### src/rtl/regfile_write_arbiter.sv
// regfile_write_arbiter
//   Merges two register-file writeback streams (ALU and load unit) onto the
//   single write port of a register file. Each requester owns a one-entry
//   holding register; at most one held entry is granted per cycle and its
//   write is driven combinationally so that the register file write lands on
//   the same edge that drains the entry.
//
// Ports
//   clock, reset          single clock, synchronous active-high reset
//   alu_valid/rd/data     ALU writeback request;  alu_ready = accepted
//   lsu_valid/rd/data     load-unit request;      lsu_ready = accepted
//   RD, WriteData,        register file write index, data and enable
//   RegWrite
//   Read1, Read2          register file read indices for the hazard query
//   hazard                a held, unwritten entry targets nonzero Read1/Read2
//
// Configuration
//   REGFILE_ARB_ROUND_ROBIN_EN  defined: contention alternates between the
//                               requesters using a one-bit last-grant pointer.
//                               undefined: the load unit always wins contention.
//
// Handshake: a request transfers on a rising edge where valid=1 and ready=1.
// ready is combinational: 1 when the requester's entry is empty or is being
// granted (drained) this cycle, and forced to 0 while reset=1. valid may be
// held with changing rd/data until the transfer edge; nothing is latched
// before it.

module regfile_write_arbiter (
  input  logic        clock,
  input  logic        reset,
  input  logic        alu_valid,
  input  logic [5:0]  alu_rd,
  input  logic [31:0] alu_data,
  output logic        alu_ready,
  input  logic        lsu_valid,
  input  logic [5:0]  lsu_rd,
  input  logic [31:0] lsu_data,
  output logic        lsu_ready,
  output logic [5:0]  RD,
  output logic [31:0] WriteData,
  output logic        RegWrite,
  input  logic [5:0]  Read1,
  input  logic [5:0]  Read2,
  output logic        hazard
);

  logic        alu_full;
  logic [5:0]  alu_rd_q;
  logic [31:0] alu_data_q;
  logic        lsu_full;
  logic [5:0]  lsu_rd_q;
  logic [31:0] lsu_data_q;

  logic grant_alu;
  logic grant_lsu;
  logic contention;
  logic alu_wins;
  logic alu_accept;
  logic lsu_accept;

  assign contention = alu_full && lsu_full;

`ifdef REGFILE_ARB_ROUND_ROBIN_EN
  // 1 when the load unit won the most recent contention. Reset value lets
  // the ALU win the first contention after reset.
  logic last_lsu;

  always_ff @(posedge clock) begin
    if (reset) begin
      last_lsu <= 1'b1;
    end else if (contention) begin
      last_lsu <= grant_lsu;
    end
  end

  assign alu_wins = last_lsu;
`else
  assign alu_wins = 1'b0;
`endif

  // Grant selection. Nothing is granted during reset so held writes are
  // discarded rather than written.
  always_comb begin
    grant_alu = 1'b0;
    grant_lsu = 1'b0;
    if (!reset) begin
      if (contention) begin
        grant_alu = alu_wins;
        grant_lsu = !alu_wins;
      end else begin
        grant_alu = alu_full;
        grant_lsu = lsu_full;
      end
    end
  end

  assign alu_ready  = !reset && (!alu_full || grant_alu);
  assign lsu_ready  = !reset && (!lsu_full || grant_lsu);
  assign alu_accept = alu_valid && alu_ready;
  assign lsu_accept = lsu_valid && lsu_ready;

  // Holding registers: a granted entry may reload on its drain edge.
  always_ff @(posedge clock) begin
    if (reset) begin
      alu_full   <= 1'b0;
      alu_rd_q   <= '0;
      alu_data_q <= '0;
    end else if (alu_accept) begin
      alu_full   <= 1'b1;
      alu_rd_q   <= alu_rd;
      alu_data_q <= alu_data;
    end else if (grant_alu) begin
      alu_full   <= 1'b0;
    end
  end

  always_ff @(posedge clock) begin
    if (reset) begin
      lsu_full   <= 1'b0;
      lsu_rd_q   <= '0;
      lsu_data_q <= '0;
    end else if (lsu_accept) begin
      lsu_full   <= 1'b1;
      lsu_rd_q   <= lsu_rd;
      lsu_data_q <= lsu_data;
    end else if (grant_lsu) begin
      lsu_full   <= 1'b0;
    end
  end

  // Write port. A granted entry targeting x0 drains silently.
  always_comb begin
    RegWrite  = 1'b0;
    RD        = '0;
    WriteData = '0;
    if (grant_alu && alu_rd_q != 6'd0) begin
      RegWrite  = 1'b1;
      RD        = alu_rd_q;
      WriteData = alu_data_q;
    end else if (grant_lsu && lsu_rd_q != 6'd0) begin
      RegWrite  = 1'b1;
      RD        = lsu_rd_q;
      WriteData = lsu_data_q;
    end
  end

  // An entry being written this cycle still counts as held. The rd != 0
  // term also keeps Read1/Read2 = 0 from ever matching.
  function automatic logic entry_hit(input logic full, input logic [5:0] rd,
                                     input logic [5:0] r1, input logic [5:0] r2);
    return full && (rd != 6'd0) && ((rd == r1) || (rd == r2));
  endfunction

  assign hazard = entry_hit(alu_full, alu_rd_q, Read1, Read2) ||
                  entry_hit(lsu_full, lsu_rd_q, Read1, Read2);

endmodule
### config.mk
export PLATFORM = asap7
export DESIGN_NAME = regfile_write_arbiter
export DESIGN_NICKNAME = d
export VERILOG_FILES = /design/src/rtl/regfile_write_arbiter.sv
export SDC_FILE = /design/constraint.sdc
export NUM_CORES = 1
export LEC_CHECK = 0
export ABC_AREA = 1
export BUFFER_PORTS_ARGS = -buffer_cell BUFx4_ASAP7_75t_R
export CAP_MARGIN = 20
export CORE_ASPECT_RATIO = 1.1
export CORE_MARGIN = 1
export CORE_UTILIZATION = 53
export CORNER = BC
export DETAILED_ROUTE_END_ITERATION = 16
export PLACE_DENSITY = 0.82
export SLEW_MARGIN = 15
export SYNTH_ARGS = -nofsm -noshare
export SYNTH_HDL_FRONTEND = slang
export SYNTH_SLANG_ARGS = --single-unit
### constraint.sdc
# times in ps, capacitances in fF
create_clock -name clock -period 190 [get_ports clock]
set_input_delay 19 -clock clock [delete_from_list [all_inputs] [get_ports clock]]
set_output_delay 19 -clock clock [all_outputs]
set_load 5 [all_outputs]
==> key figures <==
Detailed routing
  • Via count: 4825
  • Vias/cell: 6.54
  • DRC Markers: 0
  • Detailed Routing Iterations Pass 1: 3
  • Initial drt markers: 84
  • Antenna viol nets, final: 0
  • Per-cell routed wire length: 2.00 µm
  • Total Wirelength: 1.47 mm

Synth
  • Main combinational cell family by area after synthesis: compound AO/OA/AOI/OAI gates
  • Ys Warns: 1
  • FF+latch count, synth: 78
  • Adder-cell area share of the yosys netlist: 0%
  • Sequential fraction of the synthesis area: 40.6%
  • Library cells used by synthesis: 27
  • XOR/XNOR Fraction of Synth Area: 6.87%
  • Fraction of the mapped netlist area in compound gates: 35.7%
  • Yosys top cell area share: 40.6%
  • Syn Area/Cell: 0.148 µm²
  • Synthesized instance count: 378
  • Area contributors post-synth: DFFHQNx1 41%, AOI21x1 8.5%, OAI22x1 8.3%
  • Mapped Area: 56.0 µm²
  • Cell taking the most area after synthesis: DFFHQNx1
  • Simple logic cell fraction of the synthesized area: 10.2%
  • Post-synth net total: 470

Power and ir drop
  • Internal cell power: 1.05 mW
  • Clk pwr share: 23.6%
  • Pwr dens: 17400 nW/µm²
  • Comb pwr share: 29.3%
  • Sw Ratio: 29.7%
  • Sequential power share: 47.0%
  • Peak VDD IR: 6.83 mV
  • Net Switching: 0.444 mW
  • Leak: 56.9 nW

Min path
  • Hold crit path type: input port to flop

Placed design
  • Placed cell area: 72.1 µm²
  • Detailed Place HPWL: 943 µm
  • RePlAce Congestion: 0.554
  • Quantity of I/O buffers inserted on ports: 133
  • Worst slack, placed: 8.54 ps
  • Cells after DPL: 588

Setup path
  • Crit path DAT: 213 ps
  • Worst setup SP type: flop
  • WP data required: 171 ps
  • Worst setup path class: flop to output port
  • R2R setup slack: 16 ps
  • Worst setup EP type: output port
  • Crit Path Max Fanout: 7

STA
  • Clock skew: 2.69 ps
  • Crit path time final: 232 ps
  • Final hold violation count: 0
  • Final setup fails: 40
  • Setup ws final: -42.2 ps
  • Final Max Tran Viols: 0
  • Worst-Margin Slew: 101 ps
  • RSZ-0062 raised after global routing: true
  • Fmax: 4310 MHz
  • Slew margin rel.: 68.6%
  • Crit share post-route: 122%

Status
  • Violated checks: setup timing
  • Outcome: finished with violations

Run
  • Max Cap Viol: 0

Finish
  • Layout Cells excl Fill: 738
  • Layout area overhead: 53.7%
  • Final #Nets: 748
  • Final instance area: 86.1 µm²
  • Proportion of layout cells with a drive suffix above 1: 59.7%
  • Number of diodes: 0

Die
  • Die Area: 151 µm²
  • Core area: 103 µm²
  • Starting Density: 54.4%
  • Die Ht: 12.8 µm
  • # IOs: 134
  • Num rows: 39
  • Die width: 11.8 µm

Global route
  • GR Overflow Total: 0
  • Global Route M4 Usage: 3.93%
  • First-pass GRT wire length: 2.25 mm
  • Vias in the first global route: 4779
  • M3 Resource Use GR: 24.2%
  • GR Util All Layers: 11.7%
  • M2 usage: 23.8%
  • Most used routing layer: M3
  • Largest net degree at the start of global routing: 65

Clock network
  • Worst-path clk slew: 28 ps
  • Max Root-Sink Buffers: 2
  • H-Tree Depth: 3
  • CTS Sinks: 78
  • Cts bufs inserted: 9
  • Root buf cell: BUFx2
  • Worst-skew pair later-pin latency: 46 ps
  • CTS tree: built
==> power by group through the flow <==
stage               logic, mW  clock network [mW]  registers [mW]
finish                  0.438               0.353           0.702
global placement        0.347                   0           0.725
CTS                     0.420               0.354           0.702
floorplan               0.225                   0           0.728
detailed placement      0.351                   0           0.726
global route            0.453               0.372           0.705
==> cells in the final DEF (no fill, tap or decap), drive strengths merged <==
| cell | instances |
|---|---|
| BUF | 311 |
| DFFHQN | 78 |
| NAND2 | 51 |
| AOI21 | 41 |
| OAI21 | 40 |
| OAI22 | 32 |
| OA211 | 32 |
| XOR2 | 24 |
| INV | 21 |
| OA21 | 12 |
| AO32 | 5 |
| NOR3 | 4 |
| AND2 | 2 |
| AND4 | 2 |
| AO21 | 2 |
| AND3 | 1 |
| AO22 | 1 |
| NOR2 | 1 |
==> critical path, stage by stage (launching register included) <==
cell and delay [ps]:
DFFHQNx1 47, BUFx3 19, AND3x4 21, NAND2x2 24, BUFx6f 21, OAI22x1 12
BUFx6f 17
==> synth_stat cells <==
cell type  count
AND2x2         2
AND3x1         1
AND4x1         2
AO21x1         1
AO21x2         1
AO22x1         1
AO32x1         5
AOI21x1       41
BUFx12f        1
BUFx2         19
BUFx3          5
BUFx4f         3
BUFx5          2
BUFx6f         1
DFFHQNx1      78
INVx1         16
INVx2          1
INVx3          2
NAND2x1       50
NAND2x2        1
NOR2x1         1
NOR3x1         4
OA211x2       32
OA21x2        12
OAI21x1       40
OAI22x1       32
XOR2x2        24
==> repair_timing <==
| item | 4_1_cts | 5_1_grt |
|---|---|---|
| gates resized for setup | 104 | 0 |
| pin swaps | 28 | 10 |
| gates cloned | 6 | 0 |
| hold endpoints to repair | 77 | 27 |
| setup buffers | 7 | 2 |
| setup endpoints to repair | 40 | 40 |
| hold buffers | 94 | 27 |
==> cells by family (layout without fill, tap and decap cells) <==
group	count (synthesis)	in the layout
AOI/OAI and AO/OA	165	165
xor gates and xnor gates	24	24
buffers and inverters	50	332
DFF	78	78
and+or+nand+nor	61	61
==> routing by layer <==
layer  part of all wire (%)  routed length [µm]
M3                       51                 755
M2                       32                 479
M5                      5.8                  86
M4                       10                 153
M6                        0                   0
M7                        0                   0
==> path summary, 6_finish.rpt <==
path | from | endpoint | depth (start not counted)
setup / recovery | lsu_full | WriteData[7] | 6
hold / removal | alu_rd[4] | alu_rd_q[4] | 4
setup reg to reg | lsu_full | alu_data_q[8] | 7
hold reg to reg | alu_data_q[3] | alu_data_q[3] | 1
==> sequential cells by signal, indices dropped and copies added (netlist names) <==
register	count
alu_data_q	32
alu_full	1
alu_rd_q	6
lsu_data_q	32
lsu_full	1
lsu_rd_q	6
==> per-stage QoR <==
| stage | TNS (ps) | power [mW] | util (%) | hold slack [ps] |
|---|---|---|---|---|
| 2_1_floorplan | 0 | 0.953 | - | 15.4 |
| 3_3_place_gp | 0 | 1.07 | 70.1 | 35.7 |
| 3_5_place_dp | 0 | 1.08 | 70.1 | 35.9 |
| 4_1_cts | -1324 | 1.48 | 81.6 | 0.0308 |
| 5_1_grt | -1700 | 1.53 | 83.6 | -0.102 |
| 6_report | -1418 | 1.49 | 83.6 | 2.49 |
==> cell type report <==
type	instances	area (µm²)
Timing Repair Buffer	298	29.0
Tap cell	78	2.27
Sequential cell	78	22.7
Clock buffer	13	1.20
Multi-Input combinational cell	250	29.8
Inverter	19	0.933
Fill cell	382	16.9
Clock inverter	2	0.175
Note: power is estimated with default switching activity, not from simulation.
